## src/rtl/vending_machine_param_pkg.sv

```systemverilog
// Shared types and default configuration for the parametrised vending controller.
// Coin values are packed ascending (index 0 = smallest); item prices are packed with item 0 in the LSBs.
package vending_machine_param_pkg;

    typedef enum logic [1:0] {
        S_IDLE   = 2'd0,
        S_CREDIT = 2'd1,
        S_RETURN = 2'd2
    } vmState_e;

    localparam int kTotalBits     = 16;
    localparam int kNItems        = 4;
    localparam int kNCoins        = 3;
    localparam int kStockBits     = 4;
    localparam int kInitStock     = 10;
    localparam int kTimeoutCycles = 10;

    localparam logic [kNCoins*kTotalBits-1:0] kCoinValues = {16'd1000, 16'd500, 16'd100};
    localparam logic [kNItems*kTotalBits-1:0] kItemPrices = {16'd2000, 16'd1000, 16'd500, 16'd400};

endpackage

```

## src/rtl/vending_machine_param_change_dispenser.sv

```systemverilog
// Greedy change picker: selects the largest coin whose value does not exceed the remaining credit.
// Purely combinational; outputs all-zero when no coin fits.
module change_dispenser
    import vending_machine_param_pkg::*;
#(
    parameter int                              N_COINS     = kNCoins,
    parameter int                              TOTAL_BITS  = kTotalBits,
    parameter logic [N_COINS*TOTAL_BITS-1:0]   COIN_VALUES = kCoinValues
) (
    input  logic [TOTAL_BITS-1:0] total_i,
    output logic [N_COINS-1:0]    coin_o,
    output logic [TOTAL_BITS-1:0] value_o
);

    // Coins are ascending, so the last fitting coin in the scan is the largest one.
    always_comb begin
        coin_o  = '0;
        value_o = '0;
        for (int j = 0; j < N_COINS; j++) begin
            if (COIN_VALUES[j*TOTAL_BITS +: TOTAL_BITS] <= total_i) begin
                coin_o    = '0;
                coin_o[j] = 1'b1;
                value_o   = COIN_VALUES[j*TOTAL_BITS +: TOTAL_BITS];
            end
        end
    end

endmodule

```

## src/rtl/vending_machine_param.sv

```systemverilog
// Parametrised vending controller: coin crediting, item dispense with stock tracking,
// inactivity timeout and one-coin-per-cycle greedy change return.
module vending_machine_param
    import vending_machine_param_pkg::*;
#(
    parameter int                              N_ITEMS        = kNItems,
    parameter int                              N_COINS        = kNCoins,
    parameter int                              TOTAL_BITS     = kTotalBits,
    parameter logic [N_COINS*TOTAL_BITS-1:0]   COIN_VALUES    = kCoinValues,
    parameter logic [N_ITEMS*TOTAL_BITS-1:0]   ITEM_PRICES    = kItemPrices,
    parameter int                              STOCK_BITS     = kStockBits,
    parameter int                              INIT_STOCK     = kInitStock,
    parameter int                              TIMEOUT_CYCLES = kTimeoutCycles
) (
    input  logic                  clk,
    input  logic                  reset_n,
    input  logic [N_COINS-1:0]    i_input_coin,
    input  logic [N_ITEMS-1:0]    i_select_item,
    input  logic                  i_trigger_return,
    input  logic [N_ITEMS-1:0]    i_restock_item,
    output logic [N_ITEMS-1:0]    o_available_item,
    output logic [N_ITEMS-1:0]    o_sold_out,
    output logic [N_ITEMS-1:0]    o_output_item,
    output logic [N_COINS-1:0]    o_return_coin,
    output logic                  o_busy,
    output logic [TOTAL_BITS-1:0] o_current_total
);

    // Extra headroom so a full cycle of coins on top of the credit cannot wrap before the overflow check.
    localparam int SUM_BITS = TOTAL_BITS + $clog2(N_COINS) + 1;
    localparam int SW_BITS  = $clog2(TIMEOUT_CYCLES + 1);

    vmState_e              state_q, state_d;
    logic [TOTAL_BITS-1:0] total_q, total_d;
    logic [SW_BITS-1:0]    stopwatch_q, stopwatch_d;
    logic [STOCK_BITS-1:0] stock_q [N_ITEMS];
    logic [STOCK_BITS-1:0] stock_d [N_ITEMS];
    logic [N_ITEMS-1:0]    outputItem_q, outputItem_d;

    logic [SUM_BITS-1:0]   coinSum;
    logic                  coinCredited;
    logic [TOTAL_BITS-1:0] coinAdd;
    logic [N_ITEMS-1:0]    available;
    logic [N_ITEMS-1:0]    soldOut;
    logic [N_ITEMS-1:0]    serveOneHot;
    logic [TOTAL_BITS-1:0] servePrice;
    logic                  serveValid;
    logic [N_COINS-1:0]    changeCoin;
    logic [TOTAL_BITS-1:0] changeValue;

    change_dispenser #(
        .N_COINS    (N_COINS),
        .TOTAL_BITS (TOTAL_BITS),
        .COIN_VALUES(COIN_VALUES)
    ) uChange (
        .total_i(total_q),
        .coin_o (changeCoin),
        .value_o(changeValue)
    );

    // A cycle's coins are credited all-or-nothing; any overflow drops the whole batch.
    always_comb begin
        coinSum = '0;
        for (int j = 0; j < N_COINS; j++) begin
            if (i_input_coin[j]) begin
                coinSum = coinSum + SUM_BITS'(COIN_VALUES[j*TOTAL_BITS +: TOTAL_BITS]);
            end
        end
        coinCredited = (state_q != S_RETURN) && (coinSum != '0) &&
                       ((SUM_BITS'(total_q) + coinSum) <= SUM_BITS'({TOTAL_BITS{1'b1}}));
        coinAdd      = coinCredited ? coinSum[TOTAL_BITS-1:0] : '0;
    end

    // Availability uses the registered (pre-coin) credit; the lowest-index eligible select wins.
    always_comb begin
        available   = '0;
        soldOut     = '0;
        serveOneHot = '0;
        servePrice  = '0;
        for (int i = 0; i < N_ITEMS; i++) begin
            soldOut[i]   = (stock_q[i] == '0);
            available[i] = (total_q >= ITEM_PRICES[i*TOTAL_BITS +: TOTAL_BITS]) && (stock_q[i] != '0);
        end
        for (int i = N_ITEMS - 1; i >= 0; i--) begin
            if (i_select_item[i] && available[i]) begin
                serveOneHot    = '0;
                serveOneHot[i] = 1'b1;
                servePrice     = ITEM_PRICES[i*TOTAL_BITS +: TOTAL_BITS];
            end
        end
        serveValid = (state_q == S_CREDIT) && (serveOneHot != '0);
    end

    always_comb begin
        state_d      = state_q;
        total_d      = total_q;
        stopwatch_d  = stopwatch_q;
        outputItem_d = '0;
        stock_d      = stock_q;

        case (state_q)
            S_IDLE: begin
                if (coinCredited) begin
                    total_d     = total_q + coinAdd;
                    stopwatch_d = SW_BITS'(TIMEOUT_CYCLES);
                    state_d     = S_CREDIT;
                end
            end
            S_CREDIT: begin
                total_d = total_q + coinAdd - (serveValid ? servePrice : '0);
                if (serveValid) begin
                    outputItem_d = serveOneHot;
                    for (int i = 0; i < N_ITEMS; i++) begin
                        if (serveOneHot[i]) begin
                            stock_d[i] = stock_q[i] - STOCK_BITS'(1);
                        end
                    end
                end
                if (coinCredited || serveValid) begin
                    stopwatch_d = SW_BITS'(TIMEOUT_CYCLES);
                end else if (stopwatch_q != '0) begin
                    stopwatch_d = stopwatch_q - SW_BITS'(1);
                end
                // An exact purchase leaves nothing to return, so it goes straight back to idle.
                if (total_d == '0) begin
                    state_d     = S_IDLE;
                    stopwatch_d = '0;
                end else if (i_trigger_return || (!coinCredited && !serveValid && stopwatch_q == '0)) begin
                    state_d     = S_RETURN;
                    stopwatch_d = '0;
                end
            end
            S_RETURN: begin
                // A remainder smaller than every coin cannot be paid out; drop it rather than stall.
                total_d = (changeValue == '0) ? '0 : total_q - changeValue;
                if (total_d == '0) begin
                    state_d = S_IDLE;
                end
            end
            default: begin
                state_d     = S_IDLE;
                total_d     = '0;
                stopwatch_d = '0;
            end
        endcase

        for (int i = 0; i < N_ITEMS; i++) begin
            if (i_restock_item[i]) begin
                stock_d[i] = STOCK_BITS'(INIT_STOCK);
            end
        end
    end

    always_ff @(posedge clk or negedge reset_n) begin
        if (!reset_n) begin
            state_q      <= S_IDLE;
            total_q      <= '0;
            stopwatch_q  <= '0;
            outputItem_q <= '0;
            for (int i = 0; i < N_ITEMS; i++) begin
                stock_q[i] <= STOCK_BITS'(INIT_STOCK);
            end
        end else begin
            state_q      <= state_d;
            total_q      <= total_d;
            stopwatch_q  <= stopwatch_d;
            outputItem_q <= outputItem_d;
            stock_q      <= stock_d;
        end
    end

    assign o_available_item = available;
    assign o_sold_out       = soldOut;
    assign o_output_item    = outputItem_q;
    assign o_return_coin    = (state_q == S_RETURN) ? changeCoin : '0;
    assign o_busy           = (state_q == S_RETURN);
    assign o_current_total  = total_q;

endmodule

```

## config.mk

```make
export PLATFORM = asap7
export DESIGN_NAME = vending_machine_param
export DESIGN_NICKNAME = d
export VERILOG_FILES = /design/src/rtl/vending_machine_param_pkg.sv /design/src/rtl/vending_machine_param_change_dispenser.sv /design/src/rtl/vending_machine_param.sv
export SDC_FILE = /design/constraint.sdc
export NUM_CORES = 1
export LEC_CHECK = 0
export ABC_AREA = 1
export BUFFER_PORTS_ARGS = -buffer_cell BUFx2_ASAP7_75t_R
export CAP_MARGIN = 10
export CORE_MARGIN = 1
export CORE_UTILIZATION = 50
export CORNER = WC
export DETAILED_ROUTE_END_ITERATION = 12
export GPL_ROUTABILITY_DRIVEN = 0
export PLACE_DENSITY = 0.7
export RECOVER_POWER = 50
export SETUP_SLACK_MARGIN = 40.0
export SYNTH_ARGS = -nofsm -noshare
export SYNTH_HDL_FRONTEND = slang
export SYNTH_SLANG_ARGS = --single-unit
export TNS_END_PERCENT = 1
```

## constraint.sdc

```tcl
# times in ps, capacitances in fF
create_clock -name clk -period 1137 [get_ports clk]
set_input_delay 56.85 -clock clk [delete_from_list [all_inputs] [get_ports clk]]
set_output_delay 56.85 -clock clk [all_outputs]
set_load 3 [all_outputs]
```

==> run metrics, run 1 <==
outcome finished with violations; M3 wire length 804 um; RSZ-0062 raised after global routing no; die outline height 14.0 um; Die X 14.0 um; Slew @ Worst Pin 205 ps; failing checks negative hold slack; routed via count ~5500; ys async rst share 1.00; Tmin final 1046 ps; CTS Buffer Depth 2; core area approximately 140 sq um; Setup CP Type flip-flop to flip-flop; Max Transition Viols Final 0; CTS sink cnt 42; Num CTS Buffers 5; grt ovf 0; Hold WC Path Type primary input to asynchronous set/reset pin; cell area power density 5660 nW/um^2; Worst setup SP type flip-flop; fraction of layout cells with a size suffix above 1 0.262; CTS Root Cell BUFx4; WP data required 1220 ps; Clock Latency Late Sink between 80 and 90 ps; syn avg cell area 0.115 sq um; relative slew slack 0.358; wl on M2 598 um; Final Net Count between 700 and 800; top cell type's share of synthesized area 0.219; Main synth FF type DFFASRHQNx1; post-route ant nets 0; IO Count 46; Starting Density 0.509; number of fill cells approximately 800; register area share after synthesis 0.219; Wirelength per Cell 1.91 um; Synth area leaders DFFASRHQNx1, NAND2x1, AOI21x1; DRT Pass-1 Iters 4; non-filler instance count after layout between 800 and 900; total track usage 0.0980; vias in the first global route 5212; worst hold slack -1.55 ps; clk slew on worst S/H paths ~39 ps; # rows 44; unique cell type count in the Yosys netlist 39; final hold violations 1; final period utilization 0.920; MaxCap Viol Count 0; maximum VDD drop approximately 0.0015 V; cell taking the most area after synthesis DFFASRHQNx1; 1st-iter DRT viols between 100 and 150; P&R area growth vs syn 11.5%; clk_skew 6.54 ps; flops & latches, synth 42; critical path arrival 1129 ps; CP Capture Type flip-flop; Fin Setup TNS 0 ps; largest net degree at the start of global routing 27; maximum net fanout on the critical path 17; DR WL M4 roughly 130 um; CTS tree done; Post-Syn Area a little over 70 sq um; Placed Instances 800; setup violators final 0; total die area 197 sq um; static leakage 791 nW; IO Port Bufs 45; Syn Inst Count 630; global-route wire length before repair about 2500 um; critical path's slowest cell DFFASRHQNx1; Vias/cell 6.73; DRC viols 0; Detailed Place HPWL 1310 um; largest stage delay on the critical path 146 ps; Antenna Cells 0; H-Tree Depth 2; Post-Route WL 1560 um; Peak Freq around 0.96 GHz; Synthesis Warnings 1
-- synth_stat cells, types with 6 or more instances --
cell / instances
AO221x1: 11
NAND3x1: 17
NAND2x1: 70
INVx2: 17
OA21x2: 14
AND2x2: 28
OR3x1: 10
AOI21x1: 51
NAND2x2: 11
OR2x2: 6
OAI21x1: 49
NOR2x2: 7
AO21x1: 27
AND3x1: 26
XOR2x2: 24
INVx1: 101
BUFx2: 6
NOR2x1: 64
DFFASRHQNx1: 42
NOR3x1: 6
-- logic make-up after synthesis --
family / count (synthesis) / synth area share
adders and majority gates: 3 / 0.00844
buffers and inverters: 141 / 0.107
xor gates and xnor gates: 27 / 0.0599
DFF: 42 / 0.219
other: 1 / 0.000603
AOI/OAI and AO/OA: 161 / 0.252
and+or+nand+nor: 255 / 0.352
-- routing by layer --
metal | vias to the layer above | global-route usage | share of wire
M5 | 0 | 0.0163 | 0.017
M6 | 0 | 0 | 0
M2 | 3013 | 0.226 | 0.38
M4 | 27 | 0.0178 | 0.084
M1 | 2163 | - | -
M3 | 299 | 0.211 | 0.52
M7 | - | 0 | 0
-- per-stage QoR --
stage               hold slack [ps]  cell area (sq um)  power [mW]   util  setup slack, ps
detailed placement             77.4               79.3       0.430  0.557             19.6
finish                        -1.55               80.9       0.458  0.568             91.3
CTS                            2.58               80.5       0.454  0.565             66.5
global placement               76.8               79.3       0.427  0.557             40.2
global route                   1.22               80.9       0.477  0.568             39.0
floorplan                      14.0               74.3       0.386      -             98.6
-- final timing paths --
check | slack (ps) | cells past startpoint | end | from
max | 91 | 27 | stopwatch_q[2] | o_current_total[8]
min | -2 | 1 | stopwatch_q[0] | reset_n
max reg2reg | 91 | 27 | stopwatch_q[2] | o_current_total[8]
min reg2reg | 83 | 1 | stock_q[11] | stock_q[11]
max in group asynchronous | 939 | 2 | stock_q[7] | reset_n
min in group clk | 6 | 3 | stock_q[8] | i_restock_item[1]
-- state kept, by name, summed over array words and instances, names as in the netlist --
signal	cells
o_current_total	16
stock_q	16
o_output_item	4
stopwatch_q	4
state_q	2
-- critical path, delay by kind of cell, from the launching register on --
| family | cells | cell delay, ps |
|---|---|---|
| xor+xnor | 1 | 54 |
| compound gates | 6 | 173 |
| flops | 1 | 146 |
| buf+inv | 5 | 149 |
| fa+ha+maj | 1 | 82 |
| simple gates | 14 | 434 |
-- placed cells by master (no fill, tap or decap), types with 2 or more instances in the layout --
cell type / count
OR3x1: 10
NAND3x1: 17
NOR3x1: 6
NAND2x2: 11
AND5x1: 3
AO21x1: 27
OAI21x1: 49
AO32x1: 3
NOR2x2: 7
OA211x2: 2
FAx1: 3
BUFx2: 66
AO221x1: 11
NOR2x1: 64
TIEHIx1: 42
AND3x1: 26
NAND2x1: 70
INVx3: 3
INVx2: 13
BUFx4: 5
DFFASRHQNx1: 42
AOI211x1: 3
BUFx6f: 2
AND2x2: 28
OA21x2: 14
OR2x2: 6
INVx1: 107
AND2x4: 3
AOI21x1: 51
XOR2x2: 24
XNOR2x2: 2
-- power breakdown --
group / internal (mW) / switching (mW)
registers: 0.0424 / 0.00999
clock network: 0.0121 / 0.0111
logic: 0.153 / 0.229
-- final cells by class --
type / count / area [sq um] / share of cell area
inverter: 123 / 5.66 / 0.0699
tie: 42 / 1.84 / 0.0227
sequential: 42 / 15.9 / 0.197
multi-input combinational: 446 / 48.8 / 0.604
clock buffer: 8 / 0.962 / 0.0119
tap: 88 / 2.57 / 0.0317
timing repair buffer: 68 / 5.12 / 0.0633
-- what timing repair did --
action,CTS,global route
hold buffers,3,0
setup buffers,0,6
resized for setup,0,4
setup endpoints to repair,0,6
endpoints found under the hold margin,3,0
Power figures use the tool's default switching activity.
==> run 2, diff against run 1 <==
--- a/config.mk
+++ b/config.mk
@@ -18,5 +18,7 @@
 export SETUP_SLACK_MARGIN = 40.0
 export SYNTH_ARGS = -nofsm -noshare
 export SYNTH_HDL_FRONTEND = slang
+export SYNTH_HIERARCHICAL = 1
+export SYNTH_MINIMUM_KEEP_SIZE = 0
 export SYNTH_SLANG_ARGS = --single-unit
 export TNS_END_PERCENT = 1
==> run metrics, run 2 <==
maximum net fanout on the critical path 3 (-14); MaxCap Viol Count 0 (unchanged); clk_skew 6.44 ps (-0.0985 ps); final hold violations 0 (-1); Peak Freq 0.877 GHz (-8.3%); Syn Inst Count 690 (+9.5%); DRT Pass-1 Iters 3 (-1); failing checks negative setup slack; H-Tree Depth 2 (unchanged); Setup CP Type flip-flop to flip-flop; Max Transition Viols Final 0 (unchanged); Hold WC Path Type primary input to flip-flop; Final Net Count 841 (+13%); Main synth FF type DFFASRHQNx1; most frequent cell after synthesis INVx1; flops & latches, synth 42 (unchanged); CTS sink cnt 42 (unchanged); total die area 208 sq um (+5.6%); Post-Route WL 1710 um (+9.7%); CTS Buffer Depth 2 (unchanged); Antenna Cells 0 (unchanged); Synth top cells by count INVx1, NOR2x1, NAND2x1, AND2x2, AOI21x1; maximum VDD drop 0.00169 V (+9.9%); Clock Latency Late Sink 85 ps (about the same); core area 150 sq um (+5.5%); total track usage 0.101 (+0.00268); ys async rst share 1.00 (unchanged); Worst setup SP type flip-flop; setup violators final 2 (+2); P&R area growth vs syn 14.3%; final period utilization 1.00 (+0.0835); Synth area leaders DFFASRHQNx1, NOR2x1, NAND2x1; Detailed Place HPWL 1470 um (+12%); IO Port Bufs 45 (unchanged); RSZ-0062 raised after global routing yes; register area share after synthesis 0.206 (-0.0136); static leakage 897 nW (+13%); Die X 14.4 um (+2.8%); Buf/Inv on CP 5 (unchanged); top cell type's share of synthesized area 0.206 (-0.0136); Slew @ Worst Pin 180 ps (-25.0 ps); critical path's most frequent cell AO21x1; Tmin final 1141 ps (+94.9 ps); die outline height 14.4 um (+2.8%); Starting Density 0.515 (+0.00529); unique cell type count in the Yosys netlist 38 (-2.6%); critical path arrival 1197 ps (+68 ps); syn avg cell area 0.112 sq um (-2.7%); CTS tree done; largest stage delay on the critical path 106 ps (-40 ps); total power 0.472 mW (+3.1%); cell taking the most area after synthesis DFFASRHQNx1; clk slew on worst S/H paths 41 ps (+2 ps); most frequent cells in the layout INVx1, BUFx2, NOR2x1; relative slew slack 0.436 (+0.0781); worst hold slack 5.04 ps (+6.58 ps); outcome finished with violations; CP Capture Type flip-flop; final worst slack -3.64 ps (-94.9 ps); cell area power density 5340 nW/um^2 (-5.6%); grt ovf 0 (unchanged); Vias/cell 6.62 (-1.6%); # rows 45 (+2.3%); vias in the first global route 5641 (+8.2%); IO Count 46 (unchanged); critical path's slowest cell DFFASRHQNx1; CP top delay family compound AO/OA/AOI/OAI gates; post-route ant nets 0 (unchanged); routed via count 6034 (+9.7%); global-route wire length before repair 2710 um (+8.7%); Wirelength per Cell 1.88 um (-1.6%); fraction of layout cells with a size suffix above 1 0.301 (+0.0388); 1st-iter DRT viols 107 (-18%); Synthesis Warnings 33 (+32); largest net degree at the start of global routing 24 (-11%); Post-Syn Area 77.3 sq um (+6.6%); Num CTS Buffers 5 (unchanged); WP data required 1193 ps (-27 ps); CTS Root Cell BUFx4; DRC viols 0 (unchanged)
## run 2: cell count changes in the layout (fill, tap and decap cells not counted), moves of 6 or more
cell | before | now
BUFx2 | 66 | 103
NOR2x1 | 64 | 93
AND2x2 | 28 | 46
NAND2x1 | 70 | 78
OAI21x1 | 49 | 41
TIELOx1 | 0 | 8
XOR2x2 | 24 | 32
AOI21x1 | 51 | 44
NAND2x2 | 11 | 4
AO21x1 | 27 | 33
## run 2: cell families (layout without fill, tap and decap cells)
family                     Yosys count  in the layout  share of synthesized area
adders and majority gates            8              8                     0.0202
other                                2             50                    0.00113
buffers and inverters              151            234                      0.104
DFF                                 42             42                      0.206
and+or+nand+nor                    298            298                      0.370
xor gates and xnor gates            37             37                     0.0767
AOI/OAI and AO/OA                  152            152                      0.222
## run 2: cell type report
| type | instances | area (sq um) |
|---|---|---|
| clock buffers | 6 | 0.714 |
| clock inverters | 2 | 0.190 |
| fillers | 875 | 61.9 |
| inverters | 121 | 5.63 |
| multi-input cells | 495 | 53.4 |
| flip-flops and latches | 42 | 15.9 |
| well taps | 90 | 2.62 |
| tie cells | 50 | 2.19 |
| repair buffers | 105 | 7.68 |
## run 2: layer usage
metal	wire length (um)	GRT usage	share of wire
M2	605	0.219	0.35
M3	924	0.226	0.54
M7	0	0	0
M4	122	0.0100	0.071
M5	59	0.0301	0.034
M6	0	0	0
## run 2: metrics by stage
step | area [sq um] | instances | TNS [ps] | worst slack, ps | util
after global routing | 88.3 | 911 | -76.2 | -41.4 | 0.588
after CTS | 87.7 | 903 | 0 | 5.47 | 0.584
after global placement | 85.9 | 883 | 0 | 14.3 | 0.572
after detailed placement | 85.9 | 883 | -18.1 | -9.77 | 0.572
final | 88.3 | 911 | -4.35 | -3.64 | 0.588
after floorplan | 79.6 | 738 | -128 | -82.3 | -
## run 2: what timing repair did
action	CTS	global route
hold endpoints to repair	20	0
setup endpoints to repair	2	6
hold buffers	4	0
resized for setup	2	2
pin swaps	13	33
setup buffers	8	8
## run 2: power by group
part	switching [mW]	total [mW]	internal (mW)	leakage, nW
clock	0.0124	0.0224	0.00993	15.7
combinational	0.232	0.400	0.167	783
sequential	0.00726	0.0502	0.0428	98.0
## run 2: path summary, 6_finish.rpt
check / start / end / slack [ps] / cells after the start
max: o_current_total[10] / state_q[1] / -4 / 33
min: i_restock_item[1] / stock_q[8] / 5 / 3
max reg2reg: o_current_total[10] / state_q[1] / -4 / 33
min reg2reg: stock_q[15] / stock_q[15] / 82 / 1
max in group asynchronous: reset_n / stock_q[5] / 915 / 3
min in group asynchronous: reset_n / stopwatch_q[1] / 8 / 2
## run 2: worst reg2reg max path: cells and delay by family, from the launching register on
family	cells	stage delay [ps]
xor+xnor	1	50
buf+inv	5	117
fa+ha+maj	3	114
simple gates	12	293
compound gates	12	434
flops	1	106
==> run 3, diff against run 2 <==
--- a/config.mk
+++ b/config.mk
@@ -9,11 +9,10 @@
 export BUFFER_PORTS_ARGS = -buffer_cell BUFx2_ASAP7_75t_R
 export CAP_MARGIN = 10
 export CORE_MARGIN = 1
-export CORE_UTILIZATION = 50
+export CORE_UTILIZATION = 40
 export CORNER = WC
 export DETAILED_ROUTE_END_ITERATION = 12
 export GPL_ROUTABILITY_DRIVEN = 0
-export PLACE_DENSITY = 0.7
 export RECOVER_POWER = 50
 export SETUP_SLACK_MARGIN = 40.0
 export SYNTH_ARGS = -nofsm -noshare
==> run metrics, run 3 (same netlist as run 2, synthesis figures left out) <==
Starting Density 0.406 (-0.108); clk slew on worst S/H paths 37 ps (-3 ps); Seq. cell area 15.9 sq um (unchanged); r2r worst-path depth 33 (unchanged); commonest non-fill, non-tap cell in the layout INVx1; wl on M2 731 um (+21%); vias in the first global route 5602 (-0.69%); WP depth 33 (unchanged); CP Capture Type flip-flop; Wirelength per Cell 1.99 um (+5.7%); Buf/Inv on CP 5 (unchanged); Placed Instances 897 (+1.6%); CTS Buffer Depth 2 (unchanged); RR Endpoint state_q[1]; Antenna Cells 0 (unchanged); Sw Pwr 0.255 mW (+1.5%); IO Count 46 (unchanged); final period utilization 0.998 (-0.00478); CTS Root Cell BUFx4; post-layout util 0.462 (-0.126); critical path's most frequent cell AO21x1; global-route wire length before repair 2830 um (+4.7%); Clock Latency Late Sink 87 ps (+3 ps); 1st-iter DRT viols 87 (-19%); Detailed Place HPWL 1560 um (+6.6%); Setup CP Type flip-flop to flip-flop; Hold WC Path Type primary input to flip-flop; # rows 51 (+13%); WP data required 1190 ps (-3 ps); DRT Pass-1 Iters 4 (+1); clock share of power 0.043 (-0.004); critical path's slowest cell DFFASRHQNx1; Worst setup SP type flip-flop; DRC viols 0 (unchanged); crit path from o_current_total[10]; maximum net fanout on the critical path 3 (unchanged); post-route ant nets 0 (unchanged); hold path depth 3 (unchanged); Die X 15.9 um (+10%); M3 wire length 903 um (-2.3%); relative slew slack 0.376 (-0.0598); P&R area growth vs syn 13.8%; IO Port Bufs 45 (unchanged); non-filler instance count after layout 913 (+0.22%); cell area power density 5370 nW/um^2 (+0.44%); most frequent cells in the layout INVx1, BUFx2, NOR2x1; number of fill cells 1061 (+21%); grt ovf 0 (unchanged); Reg2Reg Launch Point o_current_total[10]; total power 0.472 mW (about the same); Num CTS Buffers 5 (unchanged); final hold violations 0 (unchanged); MaxCap Viol Count 0 (unchanged); DR WL M4 148 um (+21%); die outline height 15.9 um (+10%); RSZ-0062 raised after global routing yes; CP top delay family compound AO/OA/AOI/OAI gates; Tmin final 1135 ps (-5.43 ps); CTS tree done; crit path to state_q[1]; Peak Freq 0.881 GHz (+0.48%); CTS sink cnt 42 (unchanged); maximum VDD drop 0.00143 V (-15%); internal power 0.216 mW (-1.5%); setup violators final 0 (-2); core area 190 sq um (+27%); combinational power share 0.849 (+0.003); largest stage delay on the critical path 104 ps (-2 ps); total track usage 0.0901 (-0.0105); H-Tree Depth 2 (unchanged); switching share of power 0.541 (+0.00748); critical path arrival 1188 ps (-9 ps); Final Net Count 832 (-1.1%); fraction of layout cells with a size suffix above 1 0.293 (-0.00739); Post-Route WL 1810 um (+5.9%); Seq pwr share 0.108 (+0.002); clk_skew 8.70 ps (+2.26 ps); largest net degree at the start of global routing 28 (+17%); Vias/cell 6.46 (-2.5%); Slew @ Worst Pin 200 ps (+19.1 ps); reg2reg setup slack 2 ps (+5 ps); Max Transition Viols Final 0 (unchanged); outcome finished, final reports clean; routed via count 5897 (-2.3%); total die area 253 sq um (+21%); static leakage 881 nW (-1.8%); footprint of the multi-input gates 53.5 sq um (+0.11%)
## run 3: changes by cell type in the layout (fill, tap and decap cells not counted)
cell,previous run,this run
BUFx10,1,0
BUFx2,103,95
BUFx3,2,0
BUFx6f,0,1
BUFx8,0,1
INVx2,16,15
INVx3,1,3
INVx4,1,0
INVx5,1,0
NAND2x1,78,77
NAND2x2,4,5
## run 3: worst min path at each step
stage,from,slack [ps],to
floorplan,reset_n,14,stock_q[11]
global route,i_restock_item[3],6,stock_q[3]
detailed placement,i_restock_item[1],78,stock_q[8]
CTS,reset_n,3,stock_q[10]
finish,i_restock_item[3],10,stock_q[3]
global placement,i_restock_item[2],78,stock_q[4]
## run 3: timing repair
item	in CTS	in global routing
hold endpoints to repair	20	3
setup buffers	2	0
resized for setup	1	7
hold buffers	6	1
setup endpoints to repair	4	6
pin swaps	2	16
## run 3: power by group through the flow
stage,combinational [mW],clock [mW],sequential (mW)
6_report,0.401,0.0205,0.0509
5_1_grt,0.419,0.0222,0.0515
4_1_cts,0.398,0.0208,0.0510
3_5_place_dp,0.396,0,0.0517
3_3_place_gp,0.393,0,0.0516
2_1_floorplan,0.327,0,0.0535
## run 3: layer usage
layer | part of all wire | vias up | global-route usage
M1 | - | 2357 | -
M2 | 0.40 | 3264 | 0.213
M3 | 0.50 | 251 | 0.187
M4 | 0.082 | 25 | 0.0204
M5 | 0.017 | 0 | 0.0150
M6 | 0 | 0 | 0
M7 | 0 | - | 0
## run 3: cell type report
class | count | share of cell area
multi-input combinational | 495 | 0.607
sequential | 42 | 0.181
timing repair buffer | 96 | 0.0804
inverter | 121 | 0.0641
tap | 102 | 0.0338
tie | 50 | 0.0249
clock buffer | 6 | 0.00779
clock inverter | 1 | 0.000828
## run 3: through the flow
stage / setup WS (ps) / TNS, ps / hold WS [ps] / instance area, sq um
after floorplan: -82.3 / -128 / 14.0 / 79.6
after global placement: 8.76 / 0 / 77.5 / 86.4
after detailed placement: -8.90 / -23.3 / 77.9 / 86.4
after CTS: 5.46 / 0 / 2.50 / 87.8
after global routing: -42.3 / -80.2 / 6.25 / 88.0
final: 1.79 / 0 / 9.59 / 88.0
## run 3: worst register-to-register path: cells and delay by family (launching register included)
kind            cells  stage delay [ps]
compound gates     12              437
flops               1              104
fa+ha+maj           3              108
simple gates       12              289
xor+xnor            1               50
buf+inv             5              116
